$ cat src/rtl/reloj_bcd.sv
// -----------------------------------------------------------------------------
// reloj_bcd
//   Time-of-day counter driving the BCD HH:MM digits b3..b0 used by the alarm
//   comparator. A prescaler divides reloj1 down to a one-per-second tick. An
//   internal BCD seconds count carries into minutes, and minutes carry into
//   hours. In set mode (ajuste=1) time is frozen, and rising edges on the
//   push-button inputs step minutes and hours independently.
//
//   Optional feature macro: FORMATO_12H_EN
//     When defined, hours count 12,1..11 and pm toggles on 11->12.
//     When undefined, hours count 00..23 and pm is tied to 0.
//
// Parameters
//   DIV        reloj1 cycles per second tick (>= 2)
//   DIV_W      prescaler width, must hold DIV-1
//
// Ports
//   reloj1     in   FPGA clock, all logic on posedge
//   reinicio_n in   asynchronous active-low reset
//   ajuste     in   set mode: 1 = time frozen, buttons active
//   inc_min    in   minute button, level, synchronous to reloj1
//   inc_hora   in   hour button, level, synchronous to reloj1
//   b0..b3     out  BCD minutes units/tens, hours units/tens
//   pm         out  PM flag (12 h build only, otherwise 0)
//   pulso_seg  out  one-cycle pulse on each second tick
// -----------------------------------------------------------------------------
module reloj_bcd #(
    parameter int DIV   = 50_000_000,
    parameter int DIV_W = 26
) (
    input  logic       reloj1,
    input  logic       reinicio_n,
    input  logic       ajuste,
    input  logic       inc_min,
    input  logic       inc_hora,
    output logic [3:0] b0,
    output logic [3:0] b1,
    output logic [3:0] b2,
    output logic [3:0] b3,
    output logic       pm,
    output logic       pulso_seg
);

    localparam logic [DIV_W-1:0] PRESC_MAX = DIV_W'(DIV - 1);

`ifdef FORMATO_12H_EN
    localparam logic [3:0] HORA_T_RST = 4'd1;
    localparam logic [3:0] HORA_U_RST = 4'd2;
`else
    localparam logic [3:0] HORA_T_RST = 4'd0;
    localparam logic [3:0] HORA_U_RST = 4'd0;
`endif

    logic [DIV_W-1:0] presc_q, presc_d;
    logic [3:0]       seg_u_q, seg_u_d;
    logic [3:0]       seg_t_q, seg_t_d;
    logic [3:0]       min_u_q, min_u_d;
    logic [3:0]       min_t_q, min_t_d;
    logic [3:0]       hora_u_q, hora_u_d;
    logic [3:0]       hora_t_q, hora_t_d;
    logic             pulso_q, pulso_d;
    logic             min_prev_q, min_prev_d;
    logic             hora_prev_q, hora_prev_d;
`ifdef FORMATO_12H_EN
    logic             pm_q, pm_d;
    logic             hora_flip;
`endif

    logic [3:0] min_u_inc, min_t_inc;
    logic       min_wrap;
    logic [3:0] hora_u_inc, hora_t_inc;
    logic       tick;
    logic       min_rise, hora_rise;

    // Next value of minutes and hours as if stepped by one. Shared by the
    // tick carry path and the set-mode buttons so both wrap identically.
    always_comb begin
        min_u_inc  = min_u_q + 4'd1;
        min_t_inc  = min_t_q;
        min_wrap   = 1'b0;
        hora_u_inc = hora_u_q + 4'd1;
        hora_t_inc = hora_t_q;
`ifdef FORMATO_12H_EN
        hora_flip  = 1'b0;
`endif

        if (min_u_q == 4'd9) begin
            min_u_inc = 4'd0;
            if (min_t_q == 4'd5) begin
                min_t_inc = 4'd0;
                min_wrap  = 1'b1;
            end else begin
                min_t_inc = min_t_q + 4'd1;
            end
        end

`ifdef FORMATO_12H_EN
        // 12 -> 01 keeps the meridian; 11 -> 12 crosses noon/midnight.
        if (hora_t_q == 4'd1 && hora_u_q == 4'd2) begin
            hora_t_inc = 4'd0;
            hora_u_inc = 4'd1;
        end else if (hora_t_q == 4'd1 && hora_u_q == 4'd1) begin
            hora_t_inc = 4'd1;
            hora_u_inc = 4'd2;
            hora_flip  = 1'b1;
        end else if (hora_u_q == 4'd9) begin
            hora_t_inc = hora_t_q + 4'd1;
            hora_u_inc = 4'd0;
        end
`else
        if (hora_t_q == 4'd2 && hora_u_q == 4'd3) begin
            hora_t_inc = 4'd0;
            hora_u_inc = 4'd0;
        end else if (hora_u_q == 4'd9) begin
            hora_t_inc = hora_t_q + 4'd1;
            hora_u_inc = 4'd0;
        end
`endif
    end

    // Main next-state logic: set mode freezes the prescaler and seconds and
    // lets button edges step the digits; run mode counts and ripples carries.
    always_comb begin
        presc_d     = presc_q;
        seg_u_d     = seg_u_q;
        seg_t_d     = seg_t_q;
        min_u_d     = min_u_q;
        min_t_d     = min_t_q;
        hora_u_d    = hora_u_q;
        hora_t_d    = hora_t_q;
        pulso_d     = 1'b0;
        min_prev_d  = inc_min;
        hora_prev_d = inc_hora;
`ifdef FORMATO_12H_EN
        pm_d        = pm_q;
`endif

        // Edge registers track the buttons in both modes, so a button that is
        // already held when set mode is entered does not register a press.
        min_rise  = inc_min & ~min_prev_q;
        hora_rise = inc_hora & ~hora_prev_q;
        tick      = ~ajuste & (presc_q == PRESC_MAX);

        if (ajuste) begin
            presc_d = '0;
            seg_u_d = 4'd0;
            seg_t_d = 4'd0;
            if (min_rise) begin
                min_u_d = min_u_inc;
                min_t_d = min_t_inc;
            end
            if (hora_rise) begin
                hora_u_d = hora_u_inc;
                hora_t_d = hora_t_inc;
`ifdef FORMATO_12H_EN
                if (hora_flip) begin
                    pm_d = ~pm_q;
                end
`endif
            end
        end else if (tick) begin
            presc_d = '0;
            pulso_d = 1'b1;
            if (seg_u_q == 4'd9) begin
                seg_u_d = 4'd0;
                if (seg_t_q == 4'd5) begin
                    seg_t_d = 4'd0;
                    min_u_d = min_u_inc;
                    min_t_d = min_t_inc;
                    if (min_wrap) begin
                        hora_u_d = hora_u_inc;
                        hora_t_d = hora_t_inc;
`ifdef FORMATO_12H_EN
                        if (hora_flip) begin
                            pm_d = ~pm_q;
                        end
`endif
                    end
                end else begin
                    seg_t_d = seg_t_q + 4'd1;
                end
            end else begin
                seg_u_d = seg_u_q + 4'd1;
            end
        end else begin
            presc_d = presc_q + 1'b1;
        end
    end

    // State registers with asynchronous active-low reset.
    always_ff @(posedge reloj1 or negedge reinicio_n) begin
        if (!reinicio_n) begin
            presc_q     <= '0;
            seg_u_q     <= 4'd0;
            seg_t_q     <= 4'd0;
            min_u_q     <= 4'd0;
            min_t_q     <= 4'd0;
            hora_u_q    <= HORA_U_RST;
            hora_t_q    <= HORA_T_RST;
            pulso_q     <= 1'b0;
            min_prev_q  <= 1'b0;
            hora_prev_q <= 1'b0;
`ifdef FORMATO_12H_EN
            pm_q        <= 1'b0;
`endif
        end else begin
            presc_q     <= presc_d;
            seg_u_q     <= seg_u_d;
            seg_t_q     <= seg_t_d;
            min_u_q     <= min_u_d;
            min_t_q     <= min_t_d;
            hora_u_q    <= hora_u_d;
            hora_t_q    <= hora_t_d;
            pulso_q     <= pulso_d;
            min_prev_q  <= min_prev_d;
            hora_prev_q <= hora_prev_d;
`ifdef FORMATO_12H_EN
            pm_q        <= pm_d;
`endif
        end
    end

    assign b0        = min_u_q;
    assign b1        = min_t_q;
    assign b2        = hora_u_q;
    assign b3        = hora_t_q;
    assign pulso_seg = pulso_q;
`ifdef FORMATO_12H_EN
    assign pm        = pm_q;
`else
    assign pm        = 1'b0;
`endif

endmodule

$ cat config.mk
export PLATFORM = asap7
export DESIGN_NAME = reloj_bcd
export DESIGN_NICKNAME = d
export VERILOG_FILES = /design/src/rtl/reloj_bcd.sv
export SDC_FILE = /design/constraint.sdc
export NUM_CORES = 1
export LEC_CHECK = 0
export BUFFER_PORTS_ARGS = -buffer_cell BUFx4_ASAP7_75t_R
export CORE_AREA = 1 1 9.2 9.4
export CORNER = TC
export CTS_CLUSTER_SIZE = 40
export DETAILED_ROUTE_END_ITERATION = 8
export DIE_AREA = 0 0 10.2 10.4
export HOLD_SLACK_MARGIN = 12.0
export PLACE_DENSITY = 0.82
export SKIP_CTS_REPAIR_TIMING = 1
export SLEW_MARGIN = 20
export SYNTH_ARGS = -nofsm -noshare
export SYNTH_HDL_FRONTEND = slang
export SYNTH_SLANG_ARGS = --single-unit
$ cat constraint.sdc
# times in ps, capacitances in fF
create_clock -name reloj1 -period 615 [get_ports reloj1]
set_input_delay 123 -clock reloj1 [delete_from_list [all_inputs] [get_ports reloj1]]
set_output_delay 123 -clock reloj1 [all_outputs]
set_load 1 [all_outputs]
==> results.yml, run 1 <==
sta:
  fin_tns_setup_ps: 0
  finalWorstSetupSlack_ps: 205.8
  finalHoldViolations: 0
  timing.hold.ws_ps: 62.31
  max_slew_margin_pct: 61.45
  rsz0062_at_grt: "false"
  clock_skew_ps: 6.220
  fin_crit_sh_pct: 66.54
  fmax_mhz: 2444
  final_max_slew_viol_count: 0
  tightest_slew_ps: 123.4
  finalSetupViolations: 0
  min_period_ps: 409.2
synth:
  synth_area_per_cell_um2: 0.1494
  yosys_warnings: 1
  yosysUniqueCellTypes: 31
  synthArstFlopShare_pct: 100.0
  syn_inst: 279
  ys.flop_type: "DFFASRHQNx1"
  synth_seq_cells: 53
  yosysSeqAreaShare_pct: 48.20
  syn-cell-area_um2: 41.68
clock_tree:
  cts.sinks: 53
  clk_latency_ps: 59
  cts_buffers: 5
  clk_pin_slew_ps: 47
  cts_tree: "done"
  root_buffer: "BUFx2"
  clockBufferDepth: 2
  htree_levels: 2
die:
  core_region_area_um2: 66.05
  top_level_ports: 23
  die_w_um: 10.20
  die_y_um: 10.40
  initial_core_util_pct: 63.11
  die-area_um2: 106.1
  rows: 30
setup_path:
  crit_type: "register to register"
  crit_required_ps: 659
  path_delay_family: "simple AND/OR/NAND/NOR gates"
  slowest_stage: "DFFASRHQNx1"
  crit_top_cell: "OR4x1"
  startpoint_type: "register"
  slowest_delay_ps: 84
  cp_max_fo: 8
  cp_data_arrival_time_ps: 453
  worst-path-buf-inv: 0
  worstPathCellList: "OR5x1 > OR4x1 > OR3x1 > OR4x1 > XOR2x2 > AND2x4"
  end_kind: "register"
place:
  place_congestion: 0.5329
  numPortBuffers: 21
  hpwl_um: 472
  dp_slack_ps: 211.7
routing:
  drt.antenna.violating_nets: 0
  dr_wl_m4_um: 50
  wire_per_inst_um: 1.547
  drt_wl_total_um: 631
  wl_m3_um: 341
  via_count: 2672
  wl_m2_um: 225
  firstDrtPassIters: 4
  drt_iter0_markers: 71
  vias_per_cell: 6.549
  drc: 0
global_routing:
  grt_pass1_wl_mm: 1.082
  grt_util_all_layers_pct: 7.677
  grt_pass1_vias: 2509
  grt_max_degree: 54
  grt.overflow.total: 0
pwr:
  p_leak_nw: 32.13
  max-vdd-ir-drop_mv: 1.218
  powerDensity_nw_per_um2: 4783
finish:
  synthToLayoutAreaGrowth_pct: 13.64
  nFillCells: 362
  nets: 352
  drive_above_1_share_pct: 23.28
  diodes: 0
outcome:
  status: "finished clean"
run:
  drv_cap: 0
min_path:
  hold_path.class: "register to register"
-- registers in the layout, indices dropped and copies added (netlist names) --
| register | flops |
|---|---|
| b1 | 4 |
| seg_t_q | 4 |
| presc_q | 26 |
| b0 | 4 |
| b2 | 4 |
| seg_u_q | 4 |
| hora_prev_q | 1 |
| b3 | 4 |
| pulso_seg | 1 |
| min_prev_q | 1 |
-- cell families (layout without fill, tap and decap cells) --
kind of cell | Yosys count | after routing | synth area share, %
and+or+nand+nor | 127 | 127 | 28.61
DFF | 53 | 53 | 48.20
AOI/OAI and AO/OA | 42 | 42 | 11.51
buffers and inverters | 40 | 57 | 5.666
xor gates and xnor gates | 15 | 15 | 5.806
other | 2 | 54 | 0.2099
-- cells in the mapped netlist (4+ instances only) --
cell type | n | share of area, %
NAND2x1 | 19 | 4.0
OR4x1 | 9 | 2.2
NOR2x1 | 12 | 2.5
AND2x2 | 15 | 3.1
OAI21x1 | 13 | 3.6
XOR2x2 | 5 | 1.9
OA211x2 | 6 | 1.7
AND4x1 | 12 | 2.9
AO21x1 | 8 | 1.7
OR3x1 | 20 | 4.2
DFFASRHQNx1 | 53 | 48
OA21x2 | 7 | 1.7
INVx1 | 27 | 2.8
AND3x1 | 25 | 5.2
AOI21x1 | 4 | 1.1
XNOR2x2 | 9 | 3.5
OR2x2 | 6 | 1.3
BUFx2 | 9 | 1.6
-- stage by stage --
step / cell area (µm²) / power, mW / utilization [%] / cells
2_1_floorplan: 43.96 / 0.1576 / - / 331
3_3_place_gp: 46.76 / 0.1852 / 70.79 / 400
3_5_place_dp: 46.76 / 0.1857 / 70.79 / 400
4_1_cts: 47.37 / 0.2277 / 71.72 / 408
5_1_grt: 47.37 / 0.2358 / 71.72 / 408
6_report: 47.37 / 0.2266 / 71.72 / 408
-- path summary, 6_finish.rpt --
kind / from / end / slack [ps] / cells past startpoint
setup / recovery: presc_q[0] / presc_q[22] / 206 / 6
hold / removal: b1[1] / b1[1] / 62 / 1
setup reg to reg: presc_q[0] / presc_q[22] / 206 / 6
hold reg to reg: b1[1] / b1[1] / 62 / 1
max in group asynchronous: reinicio_n / b3[3] / 501 / 1
min in group asynchronous: reinicio_n / presc_q[1] / 77 / 1
-- power breakdown --
group          internal (mW)  total [mW]  switching (mW)
Sequential            0.0866       0.104          0.0174
Clock                 0.0117      0.0437          0.0319
Combinational         0.0429      0.0789          0.0359
-- worst register-to-register path: stages (launching register included) --
cell and delay, ps:
DFFASRHQNx1 84, OR5x1 80, OR4x1 61, OR3x1 56, OR4x1 55, XOR2x2 40
AND2x4 18
-- per-layer routing --
| metal | GRT usage (%) | share of wire [%] | vias up |
|---|---|---|---|
| M1 | - | - | 1036 |
| M2 | 17.64 | 36 | 1491 |
| M3 | 16.07 | 54 | 120 |
| M4 | 1.887 | 7.9 | 25 |
| M5 | 1.960 | 2.1 | 0 |
| M6 | 0 | 0 | 0 |
| M7 | 0 | 0 | - |
-- final cells by class --
| type | instances | area [µm²] | share of cell area (%) |
|---|---|---|---|
| well taps | 60 | 1.750 | 3.693 |
| inverters | 27 | 1.181 | 2.493 |
| clock inverters | 2 | 0.1750 | 0.3693 |
| repair buffers | 22 | 2.231 | 4.709 |
| flip-flops and latches | 53 | 20.09 | 42.41 |
| tie cells | 54 | 2.362 | 4.986 |
| multi-input cells | 184 | 19.14 | 40.41 |
| clock buffers | 6 | 0.4374 | 0.9234 |
-- layout by cell type, fill, tap and decap left out --
master and n:
DFFASRHQNx1 53, TIEHIx1 53, INVx1 27, AND3x1 25, BUFx4 21, OR3x1 20, NAND2x1 19, AND2x2 15
OAI21x1 13, AND4x1 12, NOR2x1 12, OR4x1 9, XNOR2x2 9, AO21x1 8, OA21x2 7, OR2x2 6
OA211x2 6, BUFx2 6, XOR2x2 5, AOI21x1 4, OR5x1 3, AND5x1 3, AOI211x1 2, NOR3x1 1
AND5x2 1, AND2x4 1, XNOR2x1 1, AO32x1 1, AO31x2 1, TIELOx1 1, INVx3 1, INVx5 1
BUFx3 1
No activity file was read; power rests on OpenSTA's default activity.
==> run 2, diff against run 1 <==
--- a/config.mk
+++ b/config.mk
@@ -6,13 +6,13 @@
 export NUM_CORES = 1
 export LEC_CHECK = 0
 export BUFFER_PORTS_ARGS = -buffer_cell BUFx4_ASAP7_75t_R
-export CORE_AREA = 1 1 9.2 9.4
+export CORE_AREA = 1 1 9.5 9.7
 export CORNER = TC
 export CTS_CLUSTER_SIZE = 40
 export DETAILED_ROUTE_END_ITERATION = 8
-export DIE_AREA = 0 0 10.2 10.4
+export DIE_AREA = 0 0 10.5 10.7
 export HOLD_SLACK_MARGIN = 12.0
-export PLACE_DENSITY = 0.82
+export PLACE_DENSITY = 0.77
 export SKIP_CTS_REPAIR_TIMING = 1
 export SLEW_MARGIN = 20
 export SYNTH_ARGS = -nofsm -noshare
==> constraint.sdc (replaced) <==
# times in ps, capacitances in fF
create_clock -name reloj1 -period 409 [get_ports reloj1]
set_input_delay 81.8 -clock reloj1 [delete_from_list [all_inputs] [get_ports reloj1]]
set_output_delay 81.8 -clock reloj1 [all_outputs]
set_load 1 [all_outputs]
==> results.yml, run 2 (same netlist as run 1, synthesis figures left out) <==
die:
  die_y_um: 10.70
  rows: 31
  initial_core_util_pct: 59.12
  die_w_um: 10.50
  core_region_area_um2: 70.51
  top_level_ports: 23
  die-area_um2: 112.4
pwr:
  p_sw_mw: 0.1266
  power.share.switching_pct: 35.10
  max-vdd-ir-drop_mv: 1.888
  intPower_mw: 0.2341
  pwr-share-seq_pct: 43.4
  p_leak_nw: 33.16
  powerDensity_nw_per_um2: 7520
  p_clk_share_pct: 23.7
  combPwrFrac_pct: 32.8
sta:
  finalSetupViolations: 0
  rsz0062_at_grt: "false"
  min_period_ps: 371.7
  fin_tns_setup_ps: 0
  final_max_slew_viol_count: 0
  timing.hold.ws_ps: 23.04
  clock_skew_ps: 7.825
  max_slew_margin_pct: 61.81
  fmax_mhz: 2691
  tightest_slew_ps: 122.2
  finalWorstSetupSlack_ps: 37.34
  finalHoldViolations: 0
  fin_crit_sh_pct: 90.87
clock_tree:
  root_buffer: "BUFx2"
  htree_levels: 2
  clk_latency_ps: 59
  cts.sinks: 53
  cts_tree: "done"
  clockBufferDepth: 2
  cts_buffers: 5
  clk_pin_slew_ps: 48
finish:
  largest_reg_flops: 26
  top_register: "presc_q"
  synthToLayoutAreaGrowth_pct: 15.08
  drive_above_1_share_pct: 23.71
  nFillCells: 377
  mostFrequentLayoutCells: "DFFASRHQNx1 (53), TIEHIx1 (53), INVx1 (27)"
  nets: 354
  diodes: 0
min_path:
  holdPathEnd: "hora_prev_q"
  hold_depth: 1
  hold_start: "inc_hora"
  hold_path.class: "primary input to register"
global_routing:
  grt_util_all_layers_pct: 7.249
  grt_pass1_wl_mm: 1.071
  grt_pass1_vias: 2449
  grt.overflow.total: 0
  grt_max_degree: 54
routing:
  drc: 0
  drt_iter0_markers: 63
  drt.antenna.violating_nets: 0
  dr_wl_m4_um: 43
  vias_per_cell: 6.481
  wl_m2_um: 253
  firstDrtPassIters: 5
  wl_m3_um: 326
  wire_per_inst_um: 1.551
  drt_wl_total_um: 639
  via_count: 2670
setup_path:
  reg2reg_depth: 7
  r2r_slack_ps: 37
  cp_data_arrival_time_ps: 414
  r2r_end: "presc_q[25]"
  startpoint_type: "register"
  reg2reg_from: "presc_q[0]"
  end_kind: "register"
  cp_max_fo: 7
  crit_required_ps: 451
  crit_type: "register to register"
run:
  drv_cap: 0
place:
  hpwl_um: 457
  dp_slack_ps: 46.13
  place_congestion: 0.5507
  numPortBuffers: 21
outcome:
  status: "finished clean"
-- run 2: final cells by class --
class	instances	area [µm²]	area share [%]
inverter	27	1.181	2.462
tap	62	1.808	3.769
multi-input combinational	184	19.14	39.91
tie	54	2.362	4.924
sequential	53	20.09	41.88
clock buffer	8	0.9185	1.915
timing repair buffer	24	2.464	5.137
-- run 2: routing by layer --
| metal | up-vias | GRT usage (%) | part of all wire [%] |
|---|---|---|---|
| M6 | 0 | 0 | 0 |
| M1 | 1041 | - | - |
| M3 | 123 | 14.96 | 51 |
| M2 | 1487 | 16.82 | 40 |
| M7 | - | 0 | 0 |
| M5 | 0 | 1.874 | 2.3 |
| M4 | 19 | 1.695 | 6.7 |
-- run 2: how the worst max path moves through the flow --
stage                     cells past startpoint     endpoint        from  slack [ps]
after floorplan                               8  presc_q[22]  presc_q[0]          34
after global placement                        7  presc_q[25]  presc_q[0]          50
after detailed placement                      7  presc_q[25]  presc_q[0]          46
after CTS                                     7  presc_q[25]  presc_q[0]          39
after global routing                          7  presc_q[25]  presc_q[0]          27
final                                         7  presc_q[25]  presc_q[0]          37
-- run 2: power by group through the flow --
stage,Clock (mW),Combinational [mW],Sequential (mW)
6_report,0.0857,0.118,0.157
5_1_grt,0.0905,0.125,0.159
4_1_cts,0.0865,0.119,0.156
3_5_place_dp,0,0.118,0.161
3_3_place_gp,0,0.118,0.160
2_1_floorplan,0,0.0808,0.156
-- run 2: worst max-delay path, stage by stage, from the launching register on --
cell         delay (ps)
DFFASRHQNx1          84
OR5x1                67
OR4x1                56
OR3x1                39
BUFx3                28
OR4x1                47
XNOR2x1              14
AND2x2               21
-- run 2: metrics by stage --
stage / utilization [%] / std cells / cell area (µm²) / total power [mW]
after CTS: 68.03 / 412 / 47.97 / 0.3618
after floorplan: - / 331 / 43.96 / 0.2370
after global placement: 66.73 / 404 / 47.05 / 0.2784
final: 68.03 / 412 / 47.97 / 0.3607
after detailed placement: 66.73 / 404 / 47.05 / 0.2792
after global routing: 68.03 / 412 / 47.97 / 0.3741
